### src/rtl/vga_timing_detector.sv
// vga_timing_detector
//   Measures the hsync/vsync timing of an incoming video source and reports
//   it once the same frame timing has been seen for LOCK_FRAMES frames in a row.
//
//   Parameters
//     LOCK_FRAMES    consecutive matching frames needed to lock (1..15)
//     HS_ACTIVE_LOW  1: hs is active low
//     VS_ACTIVE_LOW  1: vs is active low
//   Ports
//     CLOCK150       pixel clock (only clock)
//     RESET_N        asynchronous active-low reset
//     hs, vs         raw sync inputs (synchronised internally)
//     h_total        clocks per line of the last accepted frame
//     h_sync         hs-active clocks per line
//     v_total        lines per frame
//     v_sync         lines with vs active
//     x              clocks since the last hs leading edge (saturating)
//     y              lines since the last vs leading edge (saturating)
//     locked         timing has been stable for LOCK_FRAMES frames
//     frame_strobe   one-clock pulse per vs leading edge handled while locked
module vga_timing_detector #(
  parameter int unsigned LOCK_FRAMES   = 3,
  parameter bit          HS_ACTIVE_LOW = 1'b1,
  parameter bit          VS_ACTIVE_LOW = 1'b0
) (
  input  logic        CLOCK150,
  input  logic        RESET_N,
  input  logic        hs,
  input  logic        vs,
  output logic [11:0] h_total,
  output logic [11:0] h_sync,
  output logic [10:0] v_total,
  output logic [10:0] v_sync,
  output logic [11:0] x,
  output logic [10:0] y,
  output logic        locked,
  output logic        frame_strobe
);

  // The idle pin level equals the polarity flag (active-low idles high).
  localparam logic       HS_IDLE = HS_ACTIVE_LOW;
  localparam logic       VS_IDLE = VS_ACTIVE_LOW;
  localparam logic [3:0] LOCK_N  = 4'(LOCK_FRAMES);

  typedef enum logic [1:0] {SEARCH, MEASURE, VERIFY, LOCKED} state_t;

  logic        hs_s1, hs_s2, hs_d;
  logic        vs_s1, vs_s2, vs_d;
  logic [1:0]  warm;
  logic        hs_act, vs_act, hs_edge, vs_edge, sync_ok;

  logic [11:0] hw_cnt, last_period, last_width, first_period;
  logic        first_valid, frame_bad;
  logic [10:0] vcnt;

  logic [11:0] period, cur_period, cur_width;
  logic [10:0] cur_vtot, cur_vsync;
  logic        cur_bad, match, lost;

  state_t      state;
  logic [11:0] ref_period, ref_width;
  logic [10:0] ref_vtot, ref_vsync;
  logic [3:0]  match_cnt, match_next;

  // Edges are qualified only once the edge-detect register holds a sampled
  // pin value, so the reset value of the chain can never look like an edge.
  assign sync_ok = (warm == 2'd3);
  assign hs_act  = hs_s2 ^ HS_ACTIVE_LOW;
  assign vs_act  = vs_s2 ^ VS_ACTIVE_LOW;
  assign hs_edge = sync_ok & hs_act & ~(hs_d ^ HS_ACTIVE_LOW);
  assign vs_edge = sync_ok & vs_act & ~(vs_d ^ VS_ACTIVE_LOW);

  // An hs edge on the same clock as the vs edge belongs to the ending frame,
  // so the frame tuple folds in the values that edge is about to capture.
  assign period     = x + 12'd1;
  assign cur_period = hs_edge ? period : last_period;
  assign cur_width  = hs_edge ? hw_cnt : last_width;
  assign cur_vtot   = y + 11'd1;
  assign cur_vsync  = vcnt + {10'd0, hs_edge & vs_act};
  assign cur_bad    = frame_bad | (hs_edge & first_valid & (period != first_period));
  assign match      = ~cur_bad & (cur_period == ref_period) & (cur_width == ref_width) &
                      (cur_vtot == ref_vtot) & (cur_vsync == ref_vsync);
  assign match_next = match_cnt + 4'd1;
  // A saturated counter that is not being restarted this clock means lost input.
  assign lost       = ((x == '1) & ~hs_edge) | ((y == '1) & ~vs_edge);

  always_ff @(posedge CLOCK150 or negedge RESET_N) begin
    if (!RESET_N) begin
      hs_s1 <= HS_IDLE;
      hs_s2 <= HS_IDLE;
      hs_d  <= HS_IDLE;
      vs_s1 <= VS_IDLE;
      vs_s2 <= VS_IDLE;
      vs_d  <= VS_IDLE;
      warm  <= '0;
    end else begin
      hs_s1 <= hs;
      hs_s2 <= hs_s1;
      hs_d  <= hs_s2;
      vs_s1 <= vs;
      vs_s2 <= vs_s1;
      vs_d  <= vs_s2;
      if (warm != 2'd3) warm <= warm + 2'd1;
    end
  end

  always_ff @(posedge CLOCK150 or negedge RESET_N) begin
    if (!RESET_N) begin
      x            <= '0;
      y            <= '0;
      hw_cnt       <= '0;
      last_period  <= '0;
      last_width   <= '0;
      vcnt         <= '0;
      first_period <= '0;
      first_valid  <= 1'b0;
      frame_bad    <= 1'b0;
    end else begin
      if (hs_edge) begin
        x           <= '0;
        hw_cnt      <= 12'd1;
        last_period <= period;
        last_width  <= hw_cnt;
      end else begin
        if (x != '1) x <= x + 12'd1;
        if (hs_act && hw_cnt != '1) hw_cnt <= hw_cnt + 12'd1;
      end

      if (vs_edge) begin
        y           <= '0;
        vcnt        <= '0;
        first_valid <= 1'b0;
        frame_bad   <= 1'b0;
      end else if (hs_edge) begin
        if (y != '1) y <= y + 11'd1;
        if (vs_act && vcnt != '1) vcnt <= vcnt + 11'd1;
        if (!first_valid) begin
          first_period <= period;
          first_valid  <= 1'b1;
        end else if (period != first_period) begin
          frame_bad <= 1'b1;
        end
      end
    end
  end

  always_ff @(posedge CLOCK150 or negedge RESET_N) begin
    if (!RESET_N) begin
      state        <= SEARCH;
      ref_period   <= '0;
      ref_width    <= '0;
      ref_vtot     <= '0;
      ref_vsync    <= '0;
      match_cnt    <= '0;
      h_total      <= '0;
      h_sync       <= '0;
      v_total      <= '0;
      v_sync       <= '0;
      locked       <= 1'b0;
      frame_strobe <= 1'b0;
    end else begin
      frame_strobe <= 1'b0;
      if (lost) begin
        state  <= SEARCH;
        locked <= 1'b0;
      end else if (vs_edge) begin
        case (state)
          SEARCH: state <= MEASURE;
          MEASURE: begin
            ref_period <= cur_period;
            ref_width  <= cur_width;
            ref_vtot   <= cur_vtot;
            ref_vsync  <= cur_vsync;
            match_cnt  <= '0;
            state      <= VERIFY;
          end
          VERIFY: begin
            if (match) begin
              match_cnt <= match_next;
              if (match_next == LOCK_N) begin
                state        <= LOCKED;
                locked       <= 1'b1;
                frame_strobe <= 1'b1;
                h_total      <= cur_period;
                h_sync       <= cur_width;
                v_total      <= cur_vtot;
                v_sync       <= cur_vsync;
              end
            end else begin
              ref_period <= cur_period;
              ref_width  <= cur_width;
              ref_vtot   <= cur_vtot;
              ref_vsync  <= cur_vsync;
              match_cnt  <= '0;
            end
          end
          LOCKED: begin
            if (match) begin
              frame_strobe <= 1'b1;
              h_total      <= cur_period;
              h_sync       <= cur_width;
              v_total      <= cur_vtot;
              v_sync       <= cur_vsync;
            end else begin
              state      <= VERIFY;
              locked     <= 1'b0;
              ref_period <= cur_period;
              ref_width  <= cur_width;
              ref_vtot   <= cur_vtot;
              ref_vsync  <= cur_vsync;
              match_cnt  <= '0;
            end
          end
          default: state <= SEARCH;
        endcase
      end
    end
  end

endmodule
### config.mk
export PLATFORM = ihp-sg13g2
export DESIGN_NAME = vga_timing_detector
export DESIGN_NICKNAME = d
export VERILOG_FILES = /design/src/rtl/vga_timing_detector.sv
export SDC_FILE = /design/constraint.sdc
export NUM_CORES = 1
export LEC_CHECK = 0
export ABC_AREA = 1
export BUFFER_PORTS_ARGS = -buffer_cell sg13g2_buf_2
export CORE_MARGIN = 20
export CORE_UTILIZATION = 60
export CTS_CLUSTER_DIAMETER = 50
export DETAILED_ROUTE_END_ITERATION = 12
export PLACE_DENSITY = 0.82
export RECOVER_POWER = 100
export SYNTH_ARGS = -nofsm -noshare
export SYNTH_HDL_FRONTEND = slang
export SYNTH_SLANG_ARGS = --single-unit
export TNS_END_PERCENT = 30
### constraint.sdc
create_clock -name CLOCK150 -period 2.9 [get_ports CLOCK150]
set_clock_uncertainty 0.15 [all_clocks]
set_input_delay 0.145 -clock CLOCK150 [delete_from_list [all_inputs] [get_ports CLOCK150]]
set_output_delay 0.145 -clock CLOCK150 [all_outputs]
set_load 0.005 [all_outputs]
# == Word-level counts from Yosys, hierarchy flattened ==
# Cells that the tools add are included.
# totals
elab_cells,170
out_inout_bits,71
regBits,192
in_bits,4
# op_classes
muxes,63
n_eq_ne,25
add_sub_neg,7
n_reduce_logical,25
bitwise,22
# ops
op,count
$mux W12,14
$mux W11,14
$pmux W12 S2,4
$pmux W11 S2,4
$add A12 B1 Y12 const B,2
$eq A12 B12 Y1,2
$ne A12 B12 Y1 const B,2
$add A11 B1 Y11 const B,2
$eq A11 B11 Y1,2
$ne A11 B11 Y1 const B,2
$reduce_bool A2 Y1,10
$mux W1,16
$and A1 B1 Y1,13
$eq A12 B12 Y1 const B,1
$ne A12 B12 Y1,1
$ne A2 B2 Y1 const B,6
$pmux W4 S3,1
$reduce_and A4 Y1,3
$add A11 B1 Y11,1
$eq A11 B11 Y1 const B,1
$mux W2,5
$ne A3 B3 Y1 const B,3
$mux W4,2
$pmux W2 S4,1
16 further kinds,30

# == Longest topological paths before layout ==
# Gate-level depths: netlist (run 1).
# depth
ltp_word,15
depth_mapped,26
ltp_nobuf,23

# == Worst setup path after synthesis (run 1) ==
# Ideal clock, no wire load.
# synth_timing
path_kind,reg-to-reg
startpoint,register x[0]
endpoint,register h_total[6]
required_ns,2.631
t_arrival_ns,1.979
setup_slack_ns,0.652
path_stages_with_launch,23
period_less_slack_ns,2.248
path_cell_list,dfrbpq_1 > buf_8 > nand2_2 > nor3_2 > nand4_1 > nor3_2 > nand3_1 > nand2_2 > nand2_2 > nand2_2 > and2_1 > buf_4 > nor2_2 > nor2_2 > nand3_1 > nor3_2 > inv_2 > nand2_2 > nand2_2 > buf_8 > buf_8 > nand2_2 > nand2_1
# synth_between
word_cells_on_any_way,22
# synth_rtl
item,line,rtl
from (decl),34,"output logic [11:0] x,"
from (signal assigned),125,if (x != '1) x <= x + 12'd1;
$add A12 B1 Y12 *,75,assign period = x + 12'd1;
$mux W12 *,76,assign cur_period = hs_edge ? period : last_period;
via cur_period[11],56,"logic [11:0] period, cur_period, cur_width;"
$eq A12 B12 Y1 *,81,assign match = ~cur_bad & (cur_period == ref_period) & (cur_width == ref_width) &
$and A1 B1 Y1 * (3 in a row),81,
$and A1 B1 Y1 *,82,(cur_vtot == ref_vtot) & (cur_vsync == ref_vsync);
$ne A2 B2 Y1 (no source line),-,
$reduce_and A6 Y1 (no source line) *,-,
to (signal assigned),184,h_total <= cur_period;
to (signal assigned),200,h_total <= cur_period;
to (decl),30,"output logic [11:0] h_total,"
# Mark *: on every way through the listed nets, which the timed path passes. The rest lies on a longest branch. The select of a mux whose other input is x is not followed.
# A chain may end at the register's enable or synchronous reset.

# == Final worst setup path (run 1) ==
# layout_timing
startpoint,register warm[1]
endpoint,register ref_vtot[1]
# layout_between
elab_chain_len,13
word_cells_on_any_way,28
# layout_lines
item,line,rtl
from (decl),49,logic [1:0] warm;
from (signal assigned),103,if (warm != 2'd3) warm <= warm + 2'd1;
$eq A2 B2 Y1 *,67,assign sync_ok = (warm == 2'd3);
branches (longest 11 deep; another with $add A11 B1 Y11),-,
$reduce_and A4 Y1 (no source line) *,-,
to (signal assigned),172,ref_vtot <= cur_vtot;
to (signal assigned),192,ref_vtot <= cur_vtot;
to (signal assigned),209,ref_vtot <= cur_vtot;
to (decl),62,"logic [10:0] ref_vtot, ref_vsync;"
# Mark *: on every way between the ends.

==> impl_metrics.env, run 1 <==
export IMPL_slew_viol_final=0
export IMPL_path_buf_inv=6
export IMPL_io_buffer_count=74
export IMPL_multi_input_area_um2=7670
export IMPL_drc=0
export IMPL_grt_max_degree=17
export IMPL_maxSlewHeadroom_pct=87.9
export IMPL_die_y_um=214
export IMPL_grt_overflow=0
export IMPL_worst_ep_required_time_ns=2.99
export IMPL_syn_area_um2=18200
export IMPL_clk_latency_ns=0.37
export IMPL_slowest_stage="dfrbpq_1"
export IMPL_synth_area_per_cell_um2=14.7
export IMPL_finalHoldViolations=0
export IMPL_max_slew_worst_pin_slew_ns=0.303
export IMPL_wl_metal3_um=14600
export IMPL_cp_common_cell="nand2_1"
export IMPL_initial_core_util_pct=61.7
export IMPL_via_per_inst=5.99
export IMPL_final_common_cell="nand2_1"
export IMPL_critPathLaunch="warm[1]"
export IMPL_netlist_area_leader_share_pct=51.6
export IMPL_worstPathArrival_ns=2.80
export IMPL_num_vias=8772
export IMPL_finalCriticalPeriod_ns=2.71
export IMPL_nNetsFinal=1470
export IMPL_critPathMaxFanout=8
export IMPL_core_area_um2=29600
export IMPL_ir_drop_mv=23.7
export IMPL_drv_fanout=1
export IMPL_drive_gt1_share_pct=11.5
export IMPL_cts_sinks=192
export IMPL_utilization_pct=71.4
export IMPL_crit_path_start_kind="flop"
export IMPL_routed_wl_um=35900
export IMPL_fillCellCount=1372
export IMPL_antenna_left=0
export IMPL_insertedDiodeCount=0
export IMPL_numCtsBuffers=49
export IMPL_cap_violations=0
export IMPL_dieWidth_um=214
export IMPL_routedLengthmetal2_um=19600
export IMPL_synth_cells=1239
export IMPL_cts_tree="built"
export IMPL_critPathKind="reg2reg"
export IMPL_max_freq_mhz=368
export IMPL_power_total_w=0.00739
export IMPL_place_gp_congestion=0.490
export IMPL_h_tree_depth=5
export IMPL_dr_pass1_iters=6
export IMPL_root_buffer="buf_8"
export IMPL_wire_per_inst_um=24.5
export IMPL_synthDistinctLibCells=28
export IMPL_syn_nets=1243
export IMPL_grt_pass1_vias=8735
export IMPL_fin_crit_sh_pct=93.6
export IMPL_cellPowerDensity_nw_per_um2=350
export IMPL_dieArea_um2=46000
export IMPL_crit_family="simple AND/OR/NAND/NOR gates"
export IMPL_p_leak_nw=663
export IMPL_cp_end_kind="flop"
export IMPL_top_layer="Metal5"
export IMPL_synthTopCellsByArea="dfrbpq_1 52%, nand2_1 14%, nand3_1 5.8%, nor2_1 4.9%, inv_1 3.4%"
export IMPL_path_clk_slew_ns=0.03
export IMPL_syn_to_final_growth_pct=15.6
export IMPL_antenna_found_initial=0
export IMPL_track_usage_pct=10.4
export IMPL_layout_common_cells="327 x nand2_1, 187 x dfrbpq_1, 181 x buf_1, 119 x nor2_1, 117 x nand3_1"
export IMPL_yosysWarnings=1
export IMPL_slowest_delay_ns=0.20
export IMPL_regArea_um2=9410
export IMPL_clockBufferDepth=3
export IMPL_rows=45
export IMPL_ys_ff_latch=192
export IMPL_path_cells="nand2_2 > buf_1 > nor2_2 > nand2_2 > inv_4 > nand2_1 > nand2_1 > nand2_1 > nand2_1 > nand2_1 > nor2_1 > nand3_1 > nor2_2 > nand3_1 > nor3_1 > nand3_1 > buf_1 > o21ai_1 > buf_8 > buf_1 > buf_2 > nand2_1 > o21ai_1"
export IMPL_ios=75
export IMPL_grt_pass1_wl_um=56200
export IMPL_synth_seq_area_share_pct=51.6
export IMPL_hp_start="vs_s1"
export IMPL_status="complete, but fails checks"
export IMPL_hpwl_um=27000
export IMPL_tap_cells=0
export IMPL_setup_viol_count_final=0
export IMPL_violations="max-fanout violations"
export IMPL_synth_area_leader_cell="dfrbpq_1"
export IMPL_route_metal4_wl_um=1700
export IMPL_drt_iter0_drc=533
export IMPL_r2r_start="warm[1]"
export IMPL_hp_class="reg2reg"
[worst register-to-register path: stages, from the launching register on]
cell      delay (ns)
dfrbpq_1        0.20
nand2_2         0.09
buf_1           0.09
nor2_2          0.09
nand2_2         0.14
inv_4           0.08
nand2_1         0.09
nand2_1         0.11
nand2_1         0.09
nand2_1         0.05
nand2_1         0.05
nor2_1          0.08
nand3_1         0.09
nor2_2          0.09
nand3_1         0.09
nor3_1          0.10
nand3_1         0.13
buf_1           0.11
o21ai_1         0.16
buf_8           0.13
buf_1           0.12
buf_2           0.13
nand2_1         0.07
o21ai_1         0.05
[what timing repair did]
item	CTS	global route
gates resized for setup	2	55
endpoints found under the setup margin	22	98
hold endpoints to repair	3	0
hold buffers	3	0
setup buffers	3	24
pin swaps	1	18
[through the flow]
stage	worst slack [ns]	hold WS, ns	cells	instance area (um2)	setup TNS, ns
after floorplan	0.652	0.0272	1239	18200	0
after global placement	-0.0108	0.0339	1385	19300	-0.0702
after detailed placement	-0.0521	0.0379	1385	19300	-0.407
after CTS	0.000296	0.0454	1440	20800	0
after global routing	-0.0276	0.0461	1464	21100	-0.156
final	0.186	0.0444	1464	21100	0
[power breakdown]
group / switching, W / internal [W]
combinational: 0.000539 / 0.000345
sequential: 0.000126 / 0.00393
clock: 0.000809 / 0.00164
total: 0.00147 / 0.00591
[flip-flops by register name, summed over array words and instances (netlist names), 12 cells and up]
signal / cells
x: 12
ref_period: 12
first_period: 12
last_period: 12
last_width: 12
ref_width: 12
h_total: 12
h_sync: 12
hw_cnt: 12
[final cells by class]
| class | count | area share, % |
|---|---|---|
| multi-input combinational | 882 | 36.3 |
| sequential | 192 | 44.6 |
| timing repair buffer | 226 | 8.86 |
| clock buffer | 49 | 7.13 |
| inverter | 115 | 3.03 |
[cell usage after synthesis, drive strengths merged]
master	count
a22oi	2
o21ai	53
dfrbpq	192
a221oi	2
nand3b	8
nand3	117
nor2b	13
buf	50
inv	115
nor2	129
nor3	24
a21oi	64
nor4	2
nand2b	36
xnor2	36
xor2	9
nand2	374
nand4	8
and2	5
[routing by layer]
layer | global-route usage [%] | up-vias
Metal5 | 0 | -
Metal2 | 27.5 | 3950
Metal1 | - | 4546
Metal4 | 0.194 | 5
Metal3 | 15.3 | 271
[worst paths after layout]
kind | to | slack (ns) | cells after the start
min in group asynchronous | y[10] | 0.35 | 2
worst min register to register | vs_act | 0.04 | 0
worst max-delay path | ref_vtot[1] | 0.19 | 23
worst max register to register | ref_vtot[1] | 0.19 | 23
worst min-delay path | vs_act | 0.04 | 0
max in group asynchronous | x[5] | 1.25 | 6
[cells by family (layout without fill, tap and decap cells)]
| kind of cell | after synthesis | count (layout) | synth area share (%) |
|---|---|---|---|
| buffers and inverters | 165 | 390 | 7.03 |
| XOR/XNOR | 45 | 45 | 3.58 |
| AO/OA/AOI/OAI | 121 | 121 | 6.13 |
| flip-flops | 192 | 192 | 51.6 |
| AND/OR/NAND/NOR | 716 | 716 | 31.7 |
(Power assumes the default switching activity.)
==> inputs of run 2 (changes only) <==
- CORE_UTILIZATION: 60 -> 31
- PLACE_DENSITY: 0.82 -> unset
- clock period: 2.9 -> 3.4 ns (I/O delays scaled with it)
==> run 2 against run 1 <==
The run still ends with max-fanout violations unresolved. Register-to-register slack better by 0.13 ns. Critical path depth stayed put. Flip-flop and latch count stayed put. Core utilization is 36 points lower. Clock power is 14% lower. Final cell count is 2.7% lower. Sequential share of layout area is 1.2 points higher. First-iteration DRC count is 30% lower. Power is 15% lower. Critical endpoint is now h_sync[3]. Largest power group unchanged. Highest routed layer is now Metal4.
==> impl_metrics.env, run 2 (synthesized netlist as in run 1, its figures left out) <==
export IMPL_status="complete, but fails checks"
export IMPL_violations="max-fanout violations"
export IMPL_p_sw_share_pct=19.9
export IMPL_hp_class="reg2reg"
export IMPL_finalHoldViolations=0
export IMPL_grt_pass1_vias=8604
export IMPL_fin_setup_tns_ns=0
export IMPL_ir_drop_mv=5.30
export IMPL_cp_end_kind="flop"
export IMPL_dieWidth_um=283
export IMPL_path_clk_slew_ns=0.03
export IMPL_clockBufferDepth=3
export IMPL_finalCriticalPeriod_ns=3.08
export IMPL_p_comb_share_pct=11.6
export IMPL_dieArea_um2=79900
export IMPL_via_per_inst=5.91
export IMPL_slowest_delay_ns=0.22
export IMPL_intPower_w=0.00502
export IMPL_grt_max_degree=17
export IMPL_ios=75
export IMPL_core_area_um2=57700
export IMPL_cts_tree="built"
export IMPL_h_tree_depth=5
export IMPL_layout_common_cells="360 x nand2_1, 192 x dfrbpq_1, 169 x buf_1, 122 x nor2_1, 117 x nand3_1"
export IMPL_fillCellCount=3750
export IMPL_p_leak_nw=2420
export IMPL_nNetsFinal=1431
export IMPL_max_freq_mhz=324
export IMPL_cellPowerDensity_nw_per_um2=306
export IMPL_initial_core_util_pct=31.6
export IMPL_io_buffer_count=74
export IMPL_track_usage_pct=5.98
export IMPL_tap_cells=0
export IMPL_slew_viol_final=0
export IMPL_insertedDiodeCount=0
export IMPL_cap_violations=0
export IMPL_setup_viol_count_final=0
export IMPL_path_cells="nand2_1 > nor2_1 > nand2_2 > inv_1 > buf_1 > nand2_1 > nand2_1 > inv_1 > nand2_1 > o21ai_1 > nor2_1 > nand2_1 > nor2_1 > nand2_1 > nor2_1 > nand3_1 > nor3_2 > inv_2 > nand2_2 > buf_1 > buf_1 > nand3_1 > nand2_1"
export IMPL_final_common_cell="nand2_1"
export IMPL_dr_pass1_iters=4
export IMPL_cts_sinks=192
export IMPL_drive_gt1_share_pct=6.53
export IMPL_rsz0062_at_grt="no"
export IMPL_antenna_found_initial=0
export IMPL_grt_pass1_wl_um=56500
export IMPL_grt_overflow=0
export IMPL_critPathKind="reg2reg"
export IMPL_final_cell_area_um2=20500
export IMPL_wire_per_inst_um=25.3
export IMPL_antenna_left=0
export IMPL_crit_family="simple AND/OR/NAND/NOR gates"
export IMPL_place_gp_congestion=0.466
export IMPL_syn_to_final_growth_pct=12.5
export IMPL_p_switching_w=0.00125
export IMPL_clk_latency_ns=0.38
export IMPL_numCtsBuffers=49
export IMPL_drc=0
export IMPL_num_vias=8426
export IMPL_maxSlewHeadroom_pct=82.9
export IMPL_p_seq_share_pct=55.0
export IMPL_die_y_um=283
export IMPL_crit_path_start_kind="flop"
export IMPL_cp_common_cell="nand2_1"
export IMPL_rows=63
export IMPL_root_buffer="buf_8"
export IMPL_drt_iter0_drc=371
export IMPL_routed_wl_um=36100
export IMPL_placed_area_um2=19100
export IMPL_max_slew_worst_pin_slew_ns=0.429
export IMPL_power_frac_clock_pct=33.4
export IMPL_critPathMaxFanout=8
export IMPL_worstPathArrival_ns=3.19
export IMPL_path_buf_inv=6
export IMPL_hpwl_um=28800
export IMPL_worst_ep_required_time_ns=3.50
export IMPL_fin_crit_sh_pct=90.7
export IMPL_slowest_stage="nor2_1"
export IMPL_drv_fanout=1
-- run 2: cell types whose count changed in the layout (fill, tap and decap cells not counted), sizes merged --
cell | before | now
buf | 272 | 233
-- run 2: worst paths after layout --
path / slack (ns) / endpoint / from / depth (start not counted)
worst min register to register: 0.05 / hs_s2 / hs_s1 / 0
min in group asynchronous: 0.37 / v_sync[7] / RESET_N / 2
worst min-delay path: 0.05 / hs_s2 / hs_s1 / 0
max in group asynchronous: 1.76 / h_total[9] / RESET_N / 6
worst max register to register: 0.32 / h_sync[3] / warm[1] / 23
worst max-delay path: 0.32 / h_sync[3] / warm[1] / 23
-- run 2: area by class of cell --
class	instances	area, um2	area share, %
Clock buffer	49	1500	7.33
Inverter	115	628	3.06
Multi-Input combinational cell	882	7520	36.6
Sequential cell	192	9410	45.8
Timing Repair Buffer	187	1470	7.17
-- run 2: timing repair --
| item | 4_1_cts | 5_1_grt |
|---|---|---|
| gates resized for setup | 0 | 3 |
| hold buffers | 3 | 0 |
| endpoints found under the setup margin | 0 | 66 |
| setup buffers | 0 | 8 |
| hold endpoints to repair | 6 | 0 |
-- run 2: power by group through the flow --
stage               clock [W]  sequential, W  combinational, W
finish                0.00210        0.00345          0.000727
global route          0.00221        0.00347          0.000833
detailed placement          0        0.00348          0.000734
floorplan                   0        0.00345          0.000523
CTS                   0.00212        0.00345          0.000741
global placement            0        0.00347          0.000725
-- run 2: stage by stage --
stage               power (W)  hold slack, ns  std cells  utilization [%]  setup slack [ns]
floorplan             0.00397          0.0336       1239                -              1.15
global placement      0.00420          0.0430       1365             33.0             0.230
detailed placement    0.00421          0.0365       1365             33.0             0.141
CTS                   0.00631          0.0534       1417             35.7             0.135
global route          0.00651          0.0571       1425             35.6            0.0111
finish                0.00627          0.0455       1425             35.6             0.318
-- run 2: per-layer routing --
metal	global-route usage, %	up-vias	wire, um	share of wire, %
Metal2	14.7	3838	19200	53
Metal5	0	-	0	0
Metal1	-	4452	-	-
Metal4	0.156	0	1060	2.9
Metal3	9.57	136	15900	44
==> inputs of run 3 (changes only) <==
- TNS_END_PERCENT: 30 -> unset
- clock period: 3.4 -> 3 ns (I/O delays scaled with it)
==> run 3 against run 2 <==
The run still ends with max-fanout violations unresolved. Final area grew 3.5%. Die area is the same. Sequential share of layout area shrank 1.6 points. Power grew 14%. First-iteration DRC count grew 6.2%. Clock power grew 13%. Routed wire length grew 2.0%. Via count grew 2.8%. Count of clock-buffer cells in the layout is the same. Sequential power grew 13%. Maximum frequency grew 12%.
==> impl_metrics.env, run 3 (synthesized netlist as in run 1, its figures left out) <==
export IMPL_syn_to_final_growth_pct=16.5
export IMPL_final_common_cell="nand2_1"
export IMPL_path_cells="nand2_2 > nor3_2 > nand4_1 > buf_4 > nor3_2 > nand3_1 > nand2_1 > xor2_1 > nand3_1 > nand2_2 > nand3_1 > nand2_2 > nand2_1 > nor2_2 > nand2_2 > buf_8 > buf_2 > nand2_2 > nand2_1"
export IMPL_max_slew_worst_pin_slew_ns=0.305
export IMPL_root_buffer="buf_8"
export IMPL_io_buffer_count=74
export IMPL_grt_use_metal4_pct=0
export IMPL_cts_sinks=192
export IMPL_slowest_delay_ns=0.23
export IMPL_antenna_found_initial=0
export IMPL_finalCriticalPeriod_ns=2.74
export IMPL_fin_crit_sh_pct=91.5
export IMPL_routed_wl_um=36800
export IMPL_critPathMaxFanout=8
export IMPL_cellPowerDensity_nw_per_um2=338
export IMPL_cp_end_kind="flop"
export IMPL_antenna_left=0
export IMPL_via_per_inst=5.92
export IMPL_drive_gt1_share_pct=10.3
export IMPL_hp_class="reg2reg"
export IMPL_nNetsFinal=1470
export IMPL_wire_per_inst_um=25.1
export IMPL_slowest_stage="dfrbpq_1"
export IMPL_core_area_um2=57700
export IMPL_track_usage_pct=6.05
export IMPL_h_tree_depth=5
export IMPL_instances_no_fill=1464
export IMPL_slew_viol_final=0
export IMPL_place_inst=1398
export IMPL_crit_family="simple AND/OR/NAND/NOR gates"
export IMPL_status="complete, but fails checks"
export IMPL_place_gp_congestion=0.463
export IMPL_grt_pass1_vias=8839
export IMPL_grt_pass1_wl_um=57600
export IMPL_drv_fanout=1
export IMPL_crit_path_start_kind="flop"
export IMPL_dieArea_um2=79900
export IMPL_num_vias=8661
export IMPL_worst_ep_required_time_ns=3.10
export IMPL_critPathKind="reg2reg"
export IMPL_violations="max-fanout violations"
export IMPL_utilization_pct=36.8
export IMPL_numCtsBuffers=49
export IMPL_dr_pass1_iters=4
export IMPL_max_freq_mhz=364
export IMPL_placed_area_um2=19600
export IMPL_ios=75
export IMPL_drc=0
export IMPL_grtUsagemetal3_pct=9.68
export IMPL_regToRegSetupSlack_ns=0.26
export IMPL_finalHoldViolations=0
export IMPL_cp_common_cell="nand2_2"
export IMPL_grt_overflow=0
export IMPL_dieWidth_um=283
export IMPL_maxSlewHeadroom_pct=87.8
export IMPL_layout_common_cells="343 x nand2_1, 192 x dfrbpq_1, 169 x buf_1, 123 x nor2_1, 117 x nand3_1"
export IMPL_rows=63
export IMPL_grt_use_metal2_pct=15.1
export IMPL_cap_violations=0
export IMPL_path_buf_inv=3
export IMPL_initial_core_util_pct=31.6
export IMPL_path_clk_slew_ns=0.03
export IMPL_die_y_um=283
export IMPL_insertedDiodeCount=0
export IMPL_ir_drop_mv=13.0
export IMPL_final_cell_area_um2=21300
export IMPL_top_usage_layer="Metal2"
export IMPL_worstPathArrival_ns=2.85
export IMPL_cts_tree="built"
export IMPL_setup_viol_count_final=0
export IMPL_clockBufferDepth=3
export IMPL_clk_latency_ns=0.37
export IMPL_fin_setup_tns_ns=0
export IMPL_grt_max_degree=17
export IMPL_tap_cells=0
export IMPL_drt_iter0_drc=394
export IMPL_p_leak_nw=2390
export IMPL_hpwl_um=29100
## run 3: worst register-to-register path: cells and delay by family, from the launching register on
kind / cells / stage delay [ns]
buffers and inverters: 3 / 0.35
flip-flops: 1 / 0.23
XOR/XNOR: 1 / 0.13
AND/OR/NAND/NOR: 15 / 1.76
## run 3: layout make-up
class | count | area (um2)
clock buffer | 49 | 1500
fill | 3704 | 36500
inverter | 115 | 630
multi-input combinational | 882 | 7590
sequential | 192 | 9410
timing repair buffer | 226 | 2130
## run 3: per-stage QoR
stage	setup WS (ns)	total power, W	hold slack [ns]
3_5_place_dp	0.126	0.00482	0.0342
4_1_cts	0.0989	0.00720	0.0426
3_3_place_gp	0.135	0.00480	0.0362
6_report	0.256	0.00718	0.0419
5_1_grt	-0.00986	0.00745	0.0460
2_1_floorplan	0.752	0.00450	0.0322
## run 3: path summary, 6_finish.rpt
| check | start | endpoint | depth (start not counted) |
|---|---|---|---|
| max reg2reg | x[0] | v_sync[10] | 19 |
| min | vs_s1 | vs_act | 0 |
| max | x[0] | v_sync[10] | 19 |
| min reg2reg | vs_s1 | vs_act | 0 |
| min in group asynchronous | RESET_N | ref_vsync[4] | 2 |
| max in group asynchronous | RESET_N | h_sync[8] | 6 |
## run 3: power by group
group	switching, W	internal, W
Combinational	0.000530	0.000358
Clock	0.000795	0.00158
Sequential	0.000114	0.00380
## run 3: per-layer routing
metal   wire length, um  vias to the layer above  share of wire [%]
Metal4             1190                        0                3.2
Metal2            19600                     3963                 53
Metal3            16000                      165                 43
Metal5                0                        -                  0
Metal1                -                     4533                  -
## run 3: timing repair
item,4_1_cts,5_1_grt
hold endpoints to repair,6,0
endpoints found under the setup margin,0,87
hold buffers,3,0
resized for setup,0,25
setup buffers,0,14
